## src/rtl/s2mm_wr_arbiter.sv

```systemverilog
// s2mm_wr_arbiter
//   Round-robin arbiter that shares one S2MM write channel (request, write-data
//   stream, write response) among NUM_REQ requesters. A grant covers one whole
//   transaction: request, data burst through wdata_last, then write response.
//   Only one transaction is outstanding at a time.
//
// Optional feature macro: WR_ARB_TIMEOUT_EN
//   Defined   : response watchdog; after TIMEOUT_CYC cycles in RESP without a
//               downstream response, an SLVERR (2'b10) is returned to the owner
//               and timeout_flag is set (sticky).
//   Undefined : no watchdog, RESP waits indefinitely, timeout_flag tied 0.
//
// Ports
//   clk, rstn                  clock, asynchronous active-low reset
//   s_wreq_*                   per-requester request channel (packed fields)
//   s_wdata_*                  per-requester write-data stream (packed data)
//   s_wresp_valid / s_wresp    response strobe to the owner / broadcast code
//   m_wreq_*                   downstream request to the datamover
//   m_wdata_*                  downstream write-data stream
//   m_wresp_valid / m_wresp    downstream write response
//   grant_id                   current or last owner
//   busy                       high whenever not IDLE
//   stray_resp                 sticky: downstream response seen outside RESP
//   timeout_flag               sticky watchdog flag
module s2mm_wr_arbiter #(
    parameter int NUM_REQ     = 2,
    parameter int ADDR_W      = 32,
    parameter int SIZE_W      = 16,
    parameter int DATA_W      = 64,
    parameter int TIMEOUT_CYC = 1024
) (
    input  logic                                            clk,
    input  logic                                            rstn,
    input  logic [NUM_REQ-1:0]                              s_wreq_valid,
    output logic [NUM_REQ-1:0]                              s_wreq_ready,
    input  logic [NUM_REQ*ADDR_W-1:0]                       s_wreq_addr,
    input  logic [NUM_REQ*SIZE_W-1:0]                       s_wreq_size,
    input  logic [NUM_REQ-1:0]                              s_wdata_valid,
    output logic [NUM_REQ-1:0]                              s_wdata_ready,
    input  logic [NUM_REQ-1:0]                              s_wdata_last,
    input  logic [NUM_REQ*DATA_W-1:0]                       s_wdata,
    output logic [NUM_REQ-1:0]                              s_wresp_valid,
    output logic [1:0]                                      s_wresp,
    output logic                                            m_wreq_valid,
    input  logic                                            m_wreq_ready,
    output logic [ADDR_W-1:0]                               m_wreq_addr,
    output logic [SIZE_W-1:0]                               m_wreq_size,
    output logic                                            m_wdata_valid,
    input  logic                                            m_wdata_ready,
    output logic                                            m_wdata_last,
    output logic [DATA_W-1:0]                               m_wdata,
    input  logic                                            m_wresp_valid,
    input  logic [1:0]                                      m_wresp,
    output logic [((NUM_REQ > 1) ? $clog2(NUM_REQ) : 1)-1:0] grant_id,
    output logic                                            busy,
    output logic                                            stray_resp,
    output logic                                            timeout_flag
);

    localparam int GW = (NUM_REQ > 1) ? $clog2(NUM_REQ) : 1;

    typedef enum logic [1:0] {
        IDLE,
        REQ,
        DATA,
        RESP
    } state_t;

    state_t               state;
    logic   [GW-1:0]      rr_ptr;
    logic   [GW-1:0]      pick_idx;
    logic   [GW-1:0]      next_ptr;
    logic   [NUM_REQ-1:0] own_mask;
    logic                 last_acc;
    logic                 timeout_hit;
    logic                 timeout_fire;
    logic                 resp_done;

    // First requesting index at or above rr_ptr, wrapping modulo NUM_REQ.
    always_comb begin
        int unsigned idx;
        logic        found;
        idx      = 0;
        found    = 1'b0;
        pick_idx = '0;
        for (int unsigned i = 0; i < NUM_REQ; i++) begin
            idx = (32'(rr_ptr) + i) % NUM_REQ;
            if (!found && s_wreq_valid[idx[GW-1:0]]) begin
                found    = 1'b1;
                pick_idx = idx[GW-1:0];
            end
        end
    end

    assign next_ptr = (grant_id == GW'(NUM_REQ - 1)) ? '0 : grant_id + 1'b1;
    assign own_mask = NUM_REQ'(1) << grant_id;
    assign last_acc = s_wdata_valid[grant_id] & m_wdata_ready & s_wdata_last[grant_id];

    // A real downstream response wins over a watchdog expiry in the same cycle.
    assign timeout_fire = timeout_hit & ~m_wresp_valid;
    assign resp_done    = m_wresp_valid | timeout_hit;

    // Datapath fields follow grant_id; handshake signals are gated by state.
    always_comb begin
        s_wreq_ready  = '0;
        s_wdata_ready = '0;
        s_wresp_valid = '0;
        s_wresp       = 2'b00;
        m_wreq_valid  = 1'b0;
        m_wdata_valid = 1'b0;
        m_wdata_last  = 1'b0;
        m_wreq_addr   = s_wreq_addr[int'(grant_id)*ADDR_W +: ADDR_W];
        m_wreq_size   = s_wreq_size[int'(grant_id)*SIZE_W +: SIZE_W];
        m_wdata       = s_wdata[int'(grant_id)*DATA_W +: DATA_W];
        case (state)
            REQ: begin
                m_wreq_valid = s_wreq_valid[grant_id];
                s_wreq_ready = m_wreq_ready ? own_mask : '0;
            end
            DATA: begin
                m_wdata_valid = s_wdata_valid[grant_id];
                m_wdata_last  = s_wdata_last[grant_id];
                s_wdata_ready = m_wdata_ready ? own_mask : '0;
            end
            RESP: begin
                s_wresp = timeout_fire ? 2'b10 : m_wresp;
                if (resp_done) begin
                    s_wresp_valid = own_mask;
                end
            end
            default: ;
        endcase
    end

    always_ff @(posedge clk or negedge rstn) begin
        if (!rstn) begin
            state      <= IDLE;
            rr_ptr     <= '0;
            grant_id   <= '0;
            busy       <= 1'b0;
            stray_resp <= 1'b0;
        end else begin
            if (m_wresp_valid && (state != RESP)) begin
                stray_resp <= 1'b1;
            end
            case (state)
                IDLE: begin
                    if (|s_wreq_valid) begin
                        grant_id <= pick_idx;
                        state    <= REQ;
                        busy     <= 1'b1;
                    end
                end
                REQ: begin
                    if (s_wreq_valid[grant_id] && m_wreq_ready) begin
                        state <= DATA;
                    end
                end
                DATA: begin
                    if (last_acc) begin
                        state <= RESP;
                    end
                end
                RESP: begin
                    if (resp_done) begin
                        rr_ptr <= next_ptr;
                        state  <= IDLE;
                        busy   <= 1'b0;
                    end
                end
                default: begin
                    state <= IDLE;
                    busy  <= 1'b0;
                end
            endcase
        end
    end

`ifdef WR_ARB_TIMEOUT_EN
    logic [31:0] resp_cnt;
    logic        timeout_reg;

    // Counter is zero in the first RESP cycle, so expiry lands on cycle TIMEOUT_CYC.
    always_ff @(posedge clk or negedge rstn) begin
        if (!rstn) begin
            resp_cnt    <= '0;
            timeout_reg <= 1'b0;
        end else begin
            if (state == DATA && last_acc) begin
                resp_cnt <= '0;
            end else if (state == RESP) begin
                resp_cnt <= resp_cnt + 32'd1;
            end
            if (timeout_fire) begin
                timeout_reg <= 1'b1;
            end
        end
    end

    assign timeout_hit  = (state == RESP) && (resp_cnt == 32'(TIMEOUT_CYC - 1));
    assign timeout_flag = timeout_reg;
`else
    assign timeout_hit  = 1'b0;
    assign timeout_flag = 1'b0;
`endif

endmodule

```

## config.mk

```make
export PLATFORM = asap7
export DESIGN_NAME = s2mm_wr_arbiter
export DESIGN_NICKNAME = d
export VERILOG_FILES = /design/src/rtl/s2mm_wr_arbiter.sv
export SDC_FILE = /design/constraint.sdc
export NUM_CORES = 1
export LEC_CHECK = 0
export ABC_AREA = 1
export BUFFER_PORTS_ARGS = -buffer_cell BUFx2_ASAP7_75t_R
export CAP_MARGIN = 20
export CORE_AREA = 1 1 11.4 11.6
export CORNER = TC
export CTS_CLUSTER_SIZE = 30
export DETAILED_ROUTE_END_ITERATION = 16
export DIE_AREA = 0 0 12.4 12.6
export PLACE_DENSITY_LB_ADDON = 0.15
export SYNTH_ARGS = -nofsm -noshare
export SYNTH_HDL_FRONTEND = slang
export SYNTH_SLANG_ARGS = --single-unit
```

## constraint.sdc

```tcl
# times in ps, capacitances in fF
create_clock -name clk -period 305 [get_ports clk]
set_input_delay 15.25 -clock clk [delete_from_list [all_inputs] [get_ports clk]]
set_output_delay 15.25 -clock clk [all_outputs]
set_load 1 [all_outputs]
```

---- Word level (Yosys, flattened, before mapping) ----
Index checks and enable logic that the tools add are counted.
storage, ports and cells
  flip-flop bits (word level) ............. 6
  word-level logic and storage cells ...... 67
  output and inout port bits .............. 127
operators by class
  equal/unequal tests ..................... 8
  magnitude comparators ................... 3
  bitwise operators ....................... 2
  muxes and demuxes ....................... 32
  add/sub/neg operators ................... 2
  shift-type cells ........................ 4
  reduce and logical (&&, ||, !) cells .... 11
operator list
  kind                   count
  $shiftx A128 B8 Y64    1
  $shiftx A64 B7 Y32     1
  $shiftx A32 B6 Y16     1
  $mux W2                11
  $mux W1                19
  $ne A2 B2 Y1 const B   5
  $pmux W2 S4            1
  $lt A1 B2 Y1 const B   3
  $eq A2 B2 Y1 const B   2
  $reduce_and A2 Y1      2
  $reduce_and A4 Y1      1
  $logic_and A1 B1 Y1    3
  $reduce_and A3 Y1      1
  $add A1 B1 Y1 const B  2
  $and A1 B1 Y1          2
  $eq A2 B1 Y1 const B   1
  $logic_not A2 Y1       1
  $pmux W1 S2            1
  $reduce_bool A2 Y1     1
  $reduce_or A2 Y1       1
  $shl A1 B1 Y2 const A  1
  $logic_not A1 Y1       1

---- Depth between registers and ports, before layout ----
Gate-level depths: netlist (run 1).
  depth in word-level cells ............... 6
  depth in mapped cells ................... 6
  mapped depth without buffers ............ 6

---- Least setup slack after synthesis (run 1) ----
OpenSTA, ideal clock, no wires.
  path type ............................... reg-to-output
  from .................................... register grant_id
  to ...................................... output port m_wdata[0]
  stages on the path, launching flop included .. 5
  path slack .............................. 105.4 ps
  arrival ................................. 184.4 ps
  path through ............................ DFFASRHQNx1 -> BUFx12f -> BUFx12f -> AND2x4 -> AO21x2
on the way
  cells in the longest elaborated chain, start to end .. 1
RTL lines
  what                      RTL line  source
  start: declaration        54        output logic [((NUM_REQ > 1) ? $clog2(NUM_REQ) : 1)-1:0] grant_id,
  start signal: assignment  149       grant_id <= pick_idx;
  $shiftx A128 B8 Y64       114       m_wdata = s_wdata[int'(grant_id)*DATA_W +: DATA_W];
  end: declaration          51        output logic [DATA_W-1:0] m_wdata,
Every way passes these cells.

---- Final worst setup path (run 1) ----
  from .................................... register grant_id
  to ...................................... output port m_wreq_size[14]
on the way
  cells in the longest elaborated chain, start to end .. 1
RTL lines
  what                RTL line  source
  $shiftx A32 B6 Y16  113       m_wreq_size = s_wreq_size[int'(grant_id)*SIZE_W +: SIZE_W];
  end: declaration    47        output logic [SIZE_W-1:0] m_wreq_size,
Every way passes these cells.

==> results of run 1 <==
==> through the flow <==
stage	power [uW]	instances	util, %	hold WS, ps
after detailed placement	1090	733	60.0	13.1
after floorplan	876	315	-	-5.91
after global routing	1140	738	60.3	3.63
after global placement	1080	733	60.0	13.4
final	1100	738	60.3	3.99
after CTS	1110	738	60.3	3.89
==> registers in the layout (all words and copies together), names as in the netlist <==
signal and count:
state 2, busy 1, rr_ptr 1, grant_id 1
stray_resp 1
==> area by class of cell <==
class | count | area share, %
multi-input combinational | 263 | 48.4
tie | 7 | 0.477
timing repair buffer | 370 | 42.8
inverter | 13 | 1.00
tap | 76 | 3.45
sequential | 6 | 3.54
clock buffer | 3 | 0.341
==> worst max path at each step <==
| stage | slack (ps) | endpoint |
|---|---|---|
| 3_3_place_gp | 61 | m_wdata_valid |
| 2_1_floorplan | 105 | m_wdata[0] |
| 4_1_cts | 17 | m_wdata_valid |
| 6_report | -22 | m_wreq_size[14] |
| 5_1_grt | 4 | m_wdata_valid |
| 3_5_place_dp | 57 | m_wreq_addr[4] |
==> layer usage <==
metal  up-vias  track usage [%]  wire [um]
M1        1722                -          -
M2        2030             20.3        421
M3         474             21.8        656
M4         243             7.28        290
M5           0             7.73        203
M6           0                0          0
M7           -                0          0
==> kinds of logic after synthesis <==
group	synth area share (%)
simple gates	47.4
compound gates	33.0
buf+inv	13.5
flops	5.89
other cells	0.227
==> critical path: cells and delay by family (launching register included) <==
kind                   cells  cell delay [ps]
AOI/OAI and AO/OA          1               25
and+or+nand+nor            1               52
buffers and inverters      2               69
DFF                        1               79
==> repair_timing <==
action | in CTS | in global routing
endpoints found under the setup margin | 0 | 73
setup buffers | 0 | 0
endpoints found under the hold margin | 6 | 0
hold buffers | 2 | 0
==> power by group <==
part | internal [uW] | leakage [uW] | total (uW) | switching, uW
Combinational | 611 | 0.0587 | 1030 | 415
Clock | 9.95 | 0.000205 | 18.1 | 8.15
Sequential | 38.2 | 0.00112 | 54.1 | 16.0
Total | 659 | 0.0600 | 1100 | 439
==> cells in the final DEF, fill, tap and decap left out <==
master / n
BUFx24: 1
AND2x2: 14
NAND2x1: 6
OA21x2: 1
AO21x2: 100
AO21x1: 15
TIEHIx1: 6
NOR2x1: 4
OR3x2: 1
BUFx6f: 1
OAI22x1: 1
NOR3x1: 1
INVx2: 3
INVx3: 1
AND3x1: 7
INVx1: 9
BUFx2: 367
OAI21x1: 2
AOI211x1: 1
DFFASRHQNx1: 6
NAND2x2: 3
BUFx3: 4
AND2x4: 100
AOI21x1: 5
TIELOx1: 1
NOR2x2: 2
==> summary.txt, run 1 <==
Crit Reg-Reg Endpoint -> state[0]
NumNets Final -> 901
Sink Count -> 6
Dpl cell area -> 63.8 um2
Setup tns final -> -650 ps
Pleak -> 0.0600 uW
Max-cap violations -> 0
Fillers -> 630
Cell chain of the critical path -> BUFx24 > AND2x4 > AO21x2 > BUFx2
Primary FF master, synth -> DFFASRHQNx1
FMAX -> 3.06 GHz
Worst skew pair latency -> 36 ps
Total gr overflow -> 0
Arrival @ worst endpoint -> 312 ps
Antenna cells -> 0
Hpwl dp -> 1.41 mm
CTS tree -> done
Worst R2R Start -> grant_id
Pin count of the biggest net entering global routing -> 95
Detailed-route wire length -> 1.57 mm
Post-CTS sizing -> 0
Reg2reg setup slack -> 67 ps
Period utilization -> 107%
Clk_skew -> 1.66 ps
Boundary Pins -> 364
Post-synth cell types -> 26
Syn_area_per_cell -> 0.125 um2
Min-Delay Path Class -> in -> async
FF/Latch Area -> 2.27 um2
Synth area leaders -> AND2x4, AO21x2, BUFx12f
Setup crit start -> grant_id
DRC Markers -> 0
Crit path time final -> 327 ps
Mapped Cells -> 310
Maximum vdd drop -> 0.00875 V
Area leader, netlist -> AND2x4
Clock buffer depth -> 2
Clock H-tree levels -> 1
Vias/cell -> 6.06
CTS Root Cell -> BUFx2
Port bufs -> 362
Worst endpoint required time -> 290 ps
Crit path kind -> reg -> out
Via count -> 4,469
Synth warn -> 1
Avg WL per Cell -> 2.13 um
DR pass1 iterations -> 2
Gp weighted congestion -> 0.602
GRT Overall Usage -> 11.5%
Pwr dens -> 17,100 nW/um2
Slew headroom -> 47.1%
Top-area cell type share of the netlist area -> 37.8%
Setup ws final -> -22.0 ps
Yosys reg bits -> 6
Vias in the first global route -> 4,484
Share of cells above drive strength 1 -> 90.3%
DIE WIDTH -> 12.4 um
Clock transition at path regs -> 13 ps
Full die area -> 156 um2
Status -> complete, but fails checks
Final instance area -> 64.2 um2
Worst-margin pin slew -> 169 ps
Final setup fails -> 55
Area occupied by multi-input gates -> 31.0 um2
First-pass GRT wire length -> 2.32 mm
Core Region -> 106 um2
Final Hold Viols -> 0
Clock buffer count from CTS -> 3
Largest stage delay, worst path -> 79 ps
Drt first-iter violations -> 46
Commonest cells post-synth -> AND2x4, AO21x2, AO21x1, AND2x2, BUFx12f
Critical path's slowest cell -> DFFASRHQNx1
Depth of the worst register-to-register path -> 6
Setup slack after placement -> 57.2 ps
Startpoint types -> flip-flop
Cell Area, Synth -> 38.6 um2
Die H -> 12.6 um
Slew Viols, Final -> 0
Site Rows -> 38
Critical-path maximum fanout -> 94
P&R area growth vs syn -> 66.2%
Post-route ant nets -> 0
FFs w/ async S/R, synth -> 100%
RSZ-0062 raised after global routing -> false
Initial Utilization -> 36.3%
CP Capture Type -> output pin
Failing checks -> setup timing
Sequential area share after synthesis -> 5.89%
No activity file was read; power rests on OpenSTA's default activity.
==> inputs of run 2 (changes only) <==
- MAX_ROUTING_LAYER: not set -> M5
==> summary.txt, run 2 (synthesis results as in run 1) <==
Final setup fails -> 0 (was 55)
Max-cap violations -> 0 (unchanged)
Top routing layer in use -> M5 (unchanged)
Dpl cells -> 732 (was 733)
Maximum vdd drop -> 0.00727 V (was 0.00875 V)
Cell internal pwr -> 674 uW (was 659 uW)
Crit Reg-Reg Endpoint -> state[0] (unchanged)
Slew Viols, Final -> 0 (unchanged)
Fillers -> 616 (was 630)
Drt first-iter violations -> 70 (was 46)
Share of cells above drive strength 1 -> 90.7% (was 90.3%)
Min-Delay Path Class -> in -> async (unchanged)
RSZ-0062 raised after global routing -> false (unchanged)
Reg power frac -> 4.8% (was 4.9%)
Psw -> 445 uW (was 439 uW)
GRT Overall Usage -> 15.0% (was 11.5%)
Setup tns final -> 0 ps (was -650 ps)
Clock buffer count from CTS -> 3 (unchanged)
Slew headroom -> 64.7% (was 47.1%)
Worst skew pair latency -> 36 ps (about the same)
Antenna cells -> 0 (unchanged)
Pleak -> 0.0611 uW (was 0.0600 uW)
FMAX -> 3.42 GHz (was 3.06 GHz)
Port bufs -> 362 (unchanged)
Setup crit start -> grant_id (unchanged)
Crit path kind -> reg -> out (unchanged)
Max FFs per register -> 2 (unchanged)
CTS Root Cell -> BUFx2 (unchanged)
Worst R2R Start -> grant_id (unchanged)
DRC Markers -> 0 (unchanged)
Vias in the first global route -> 4,463 (was 4,484)
Critical-path maximum fanout -> 60 (was 94)
Arrival @ worst endpoint -> 277 ps (was 312 ps)
Dpl cell area -> 63.8 um2 (about the same)
Clock network fraction of design power -> 1.6% (about the same)
Clk_skew -> 2.98 ps (was 1.66 ps)
Depth of the worst register-to-register path -> 7 (was 6)
Period utilization -> 95.7% (was 107%)
CP Capture Type -> output pin (unchanged)
Initial Utilization -> 36.3% (unchanged)
Commonest non-fill, non-tap cell in the layout -> BUFx2 (unchanged)
Startpoint types -> flip-flop (unchanged)
Worst Setup EP -> m_wreq_size[5] (was m_wreq_size[14])
Crit path time final -> 292 ps (was 327 ps)
Clock transition at path regs -> 14 ps (was 13 ps)
Sink Count -> 6 (unchanged)
Worst endpoint required time -> 290 ps (about the same)
CTS tree -> done (unchanged)
DR pass1 iterations -> 3 (was 2)
Hpwl dp -> 1.40 mm (was 1.41 mm)
Core Region -> 106 um2 (unchanged)
First-pass GRT wire length -> 2.32 mm (about the same)
Clock buffer depth -> 2 (unchanged)
Final Hold Viols -> 0 (unchanged)
NumNets Final -> 903 (was 901)
Pwr dens -> 17,300 nW/um2 (was 17,100 nW/um2)
WL M2 -> 442 um (was 421 um)
Worst-margin pin slew -> 113 ps (was 169 ps)
Boundary Pins -> 364 (unchanged)
Via count -> 4,437 (was 4,469)
Gp weighted congestion -> 0.648 (was 0.602)
Full die area -> 156 um2 (unchanged)
FF/Latch Area -> 2.27 um2 (unchanged)
Fin cells -> 740 (was 738)
Total gr overflow -> 0 (unchanged)
Avg WL per Cell -> 2.13 um (about the same)
P&R area growth vs syn -> 68.1% (was 66.2%)
Die H -> 12.6 um (unchanged)
Site Rows -> 38 (unchanged)
Final instance area -> 64.9 um2 (was 64.2 um2)
Switching power as a share of total power -> 39.7% (was 40.0%)
Largest Register -> state (unchanged)
Wire length on M4 -> 277 um (was 290 um)
WL M3 -> 639 um (was 656 um)
Most frequent cells in the layout -> BUFx2, AND2x4, AO21x2 (unchanged)
Detailed-route wire length -> 1.57 mm (about the same)
Post-route ant nets -> 0 (unchanged)
Area occupied by multi-input gates -> 31.2 um2 (was 31.0 um2)
DIE WIDTH -> 12.4 um (unchanged)
Vias/cell -> 6.00 (was 6.06)
Pin count of the biggest net entering global routing -> 121 (was 95)
Status -> complete, no violations (was complete, but fails checks)
Combinational Power Share -> 93.6% (was 93.4%)
Clock H-tree levels -> 1 (unchanged)
Reg2reg setup slack -> 52 ps (was 67 ps)
-- run 2: how the worst min path moves through the flow --
| stage | startpoint | depth (start not counted) | to | slack [ps] |
|---|---|---|---|---|
| 6_report | rstn | 3 | rr_ptr | 2 |
| 3_3_place_gp | rstn | 1 | rr_ptr | 13 |
| 4_1_cts | rstn | 3 | rr_ptr | 3 |
| 2_1_floorplan | rstn | 0 | busy | -6 |
| 5_1_grt | rstn | 3 | rr_ptr | 3 |
| 3_5_place_dp | rstn | 1 | rr_ptr | 13 |
-- run 2: metrics by stage --
step	setup WS, ps	total power, uW	hold slack, ps	util (%)
final	13.0	1120	1.93	61.0
after CTS	11.9	1100	3.50	60.3
after global placement	57.1	1080	12.9	60.0
after global routing	3.04	1170	3.14	61.0
after floorplan	105	876	-5.91	-
after detailed placement	53.0	1090	12.8	60.0
-- run 2: per-layer routing --
metal | track usage (%) | up-vias
M5 | 8.04 | 0
M6 | - | 0
M3 | 21.2 | 445
M4 | 6.94 | 251
M7 | - | -
M2 | 20.9 | 2015
M1 | - | 1726
-- run 2: cell type report --
type,instances,share of cell area (%)
multi-input cells,263,48.1
repair buffers,372,43.1
flip-flops and latches,6,3.51
well taps,76,3.42
inverters,13,1.01
tie cells,7,0.472
clock buffers,3,0.337
-- run 2: power groups by stage --
stage               Clock [uW]  Sequential, uW  Combinational, uW
detailed placement           0            54.1               1030
global route              19.0            54.8               1090
floorplan                    0            53.7                822
finish                    18.4            53.6               1050
global placement             0            53.9               1030
CTS                       18.1            53.7               1030
-- run 2: critical path, cell delays in order, from the launching register on --
cell and delay (ps):
DFFASRHQNx1 77, BUFx24 42, AND2x4 43, AO21x2 25, BUFx2 21
-- run 2: repair_timing --
action,in CTS,in global routing
setup endpoints to repair,0,63
hold buffers,2,0
resized for setup,0,4
setup buffers,0,2
endpoints found under the hold margin,6,0
==> inputs of run 3 (changes only) <==
--- a/constraint.sdc
+++ b/constraint.sdc
@@ -4,2 +4,2 @@
 set_output_delay 15.25 -clock clk [all_outputs]
-set_load 1 [all_outputs]
+set_load 10 [all_outputs]
==> summary.txt, run 3 (synthesis results as in run 1) <==
Worst skew pair latency -> 35 ps (was 36 ps)
Avg WL per Cell -> 2.14 um (was 2.13 um)
Status -> complete, no violations (unchanged)
NumNets Final -> 902 (was 903)
Core Region -> 106 um2 (unchanged)
Vias in the first global route -> 4,422 (was 4,463)
GRT Overall Usage -> 14.9% (was 15.0%)
Crit path kind -> reg -> out (unchanged)
Antenna cells -> 0 (unchanged)
Gp weighted congestion -> 0.637 (was 0.648)
Fillers -> 631 (was 616)
Max FFs per register -> 2 (unchanged)
Detailed-route wire length -> 1.58 mm (was 1.57 mm)
Post-route ant nets -> 0 (unchanged)
Vias/cell -> 6.09 (was 6.00)
Setup tns final -> 0 ps (unchanged)
Crit path time final -> 291 ps (was 292 ps)
WL M2 -> 456 um (was 442 um)
WL M3 -> 635 um (was 639 um)
P&R area growth vs syn -> 68.1% (unchanged)
Clock buffer count from CTS -> 3 (unchanged)
DR pass1 iterations -> 3 (unchanged)
Commonest non-fill, non-tap cell in the layout -> BUFx2 (unchanged)
Pleak -> 0.0612 uW (was 0.0611 uW)
Pwr dens -> 28,300 nW/um2 (was 17,300 nW/um2)
Die H -> 12.6 um (unchanged)
Final Hold Viols -> 0 (unchanged)
DRC Markers -> 0 (unchanged)
Max-cap violations -> 0 (unchanged)
Most frequent cells in the layout -> BUFx2, AND2x4, AO21x2 (unchanged)
FMAX -> 3.43 GHz (was 3.42 GHz)
Largest stage delay, worst path -> 59 ps (was 77 ps)
Port bufs -> 362 (unchanged)
CP Capture Type -> output pin (unchanged)
Site Rows -> 38 (unchanged)
Global route hottest layer -> M2 (was M3)
Cell chain of the critical path -> BUFx6f > BUFx4f > NAND2x1 > OAI21x1 > AND2x2 > BUFx2 (was BUFx24 > AND2x4 > AO21x2 > BUFx2)
Hpwl dp -> 1.40 mm (about the same)
CTS tree -> done (unchanged)
Clock transition at path regs -> 12 ps (was 14 ps)
Initial Utilization -> 36.3% (unchanged)
Boundary Pins -> 364 (unchanged)
Worst-margin pin slew -> 79.7 ps (was 113 ps)
Final Total Pwr -> 1840 uW (was 1120 uW)
Critical path's slowest cell -> DFFASRHQNx1 (unchanged)
Period utilization -> 95.5% (was 95.7%)
Via count -> 4,498 (was 4,437)
Drt first-iter violations -> 59 (was 70)
Share of cells above drive strength 1 -> 90.3% (was 90.7%)
Sink Count -> 6 (unchanged)
Slew headroom -> 75.1% (was 64.7%)
Critical-path maximum fanout -> 29 (was 60)
Startpoint types -> flip-flop (unchanged)
Total gr overflow -> 0 (unchanged)
RSZ-0062 raised after global routing -> false (unchanged)
Wire length on M4 -> 265 um (was 277 um)
Clk_skew -> 1.51 ps (was 2.98 ps)
Arrival @ worst endpoint -> 276 ps (was 277 ps)
Global routing usage on M4 -> 6.24% (was 6.94%)
Final setup fails -> 0 (unchanged)
First-pass GRT wire length -> 2.29 mm (was 2.32 mm)
Clock H-tree levels -> 1 (unchanged)
Pin count of the biggest net entering global routing -> 76 (was 121)
GR Layer Usage M3 -> 20.7% (was 21.2%)
DIE WIDTH -> 12.4 um (unchanged)
Min-Delay Path Class -> in -> async (unchanged)
Maximum vdd drop -> 0.0144 V (was 0.00727 V)
M2 layer usage reported by global route -> 21.2% (was 20.9%)
Worst endpoint required time -> 290 ps (about the same)
Slew Viols, Final -> 0 (unchanged)
Clock buffer depth -> 2 (unchanged)
CTS Root Cell -> BUFx2 (unchanged)
Reg2reg setup slack -> 79 ps (was 52 ps)
Full die area -> 156 um2 (unchanged)
Largest Register -> state (unchanged)
run 3: power by group:
part	internal (uW)	switching [uW]
combinational	643	1120
clock	9.95	7.78
sequential	38.1	13.0
run 3: final timing paths:
| check | cells after the start | start | end |
|---|---|---|---|
| setup reg to reg | 7 | grant_id | state[0] |
| max in group asynchronous | 3 | rstn | state[1] |
| hold / removal | 3 | rstn | rr_ptr |
| min in group clk | 2 | m_wresp_valid | stray_resp |
| setup / recovery | 6 | grant_id | m_wdata_valid |
| hold reg to reg | 1 | rr_ptr | rr_ptr |
run 3: timing repair:
action	CTS	global route
setup buffers	2	0
hold buffers	2	0
endpoints found under the hold margin	6	0
gates resized for setup	3	0
setup endpoints to repair	2	0
run 3: final cells by class:
type | instances | area (um2) | share of cell area (%)
clock buffer | 3 | 0.219 | 0.337
inverter | 13 | 0.656 | 1.01
multi-input combinational | 263 | 31.0 | 47.8
sequential | 6 | 2.27 | 3.51
tap | 76 | 2.22 | 3.42
tie | 7 | 0.306 | 0.472
timing repair buffer | 371 | 28.2 | 43.4
run 3: stage by stage:
step | std cells | hold slack [ps] | area, um2 | utilization (%) | worst slack [ps]
floorplan | 315 | -5.91 | 38.8 | - | 72.4
global placement | 731 | 12.6 | 63.9 | 60.1 | 38.5
detailed placement | 731 | 13.0 | 63.9 | 60.1 | 36.3
CTS | 739 | 5.27 | 64.9 | 61.0 | 16.9
global route | 739 | 5.18 | 64.9 | 61.0 | 2.07
finish | 739 | 5.00 | 64.9 | 61.0 | 13.7
run 3: worst max-delay path: cells and delay by family, from the launching register on:
family,cells,cell delay (ps)
AND/OR/NAND/NOR,2,55
AO/OA/AOI/OAI,1,19
flip-flops,1,59
buffers and inverters,3,98
run 3: per-layer routing:
layer,part of all wire [%],vias up
M1,-,1724
M2,29,2068
M3,40,459
M4,17,247
M5,14,0
M6,0,0
M7,0,-
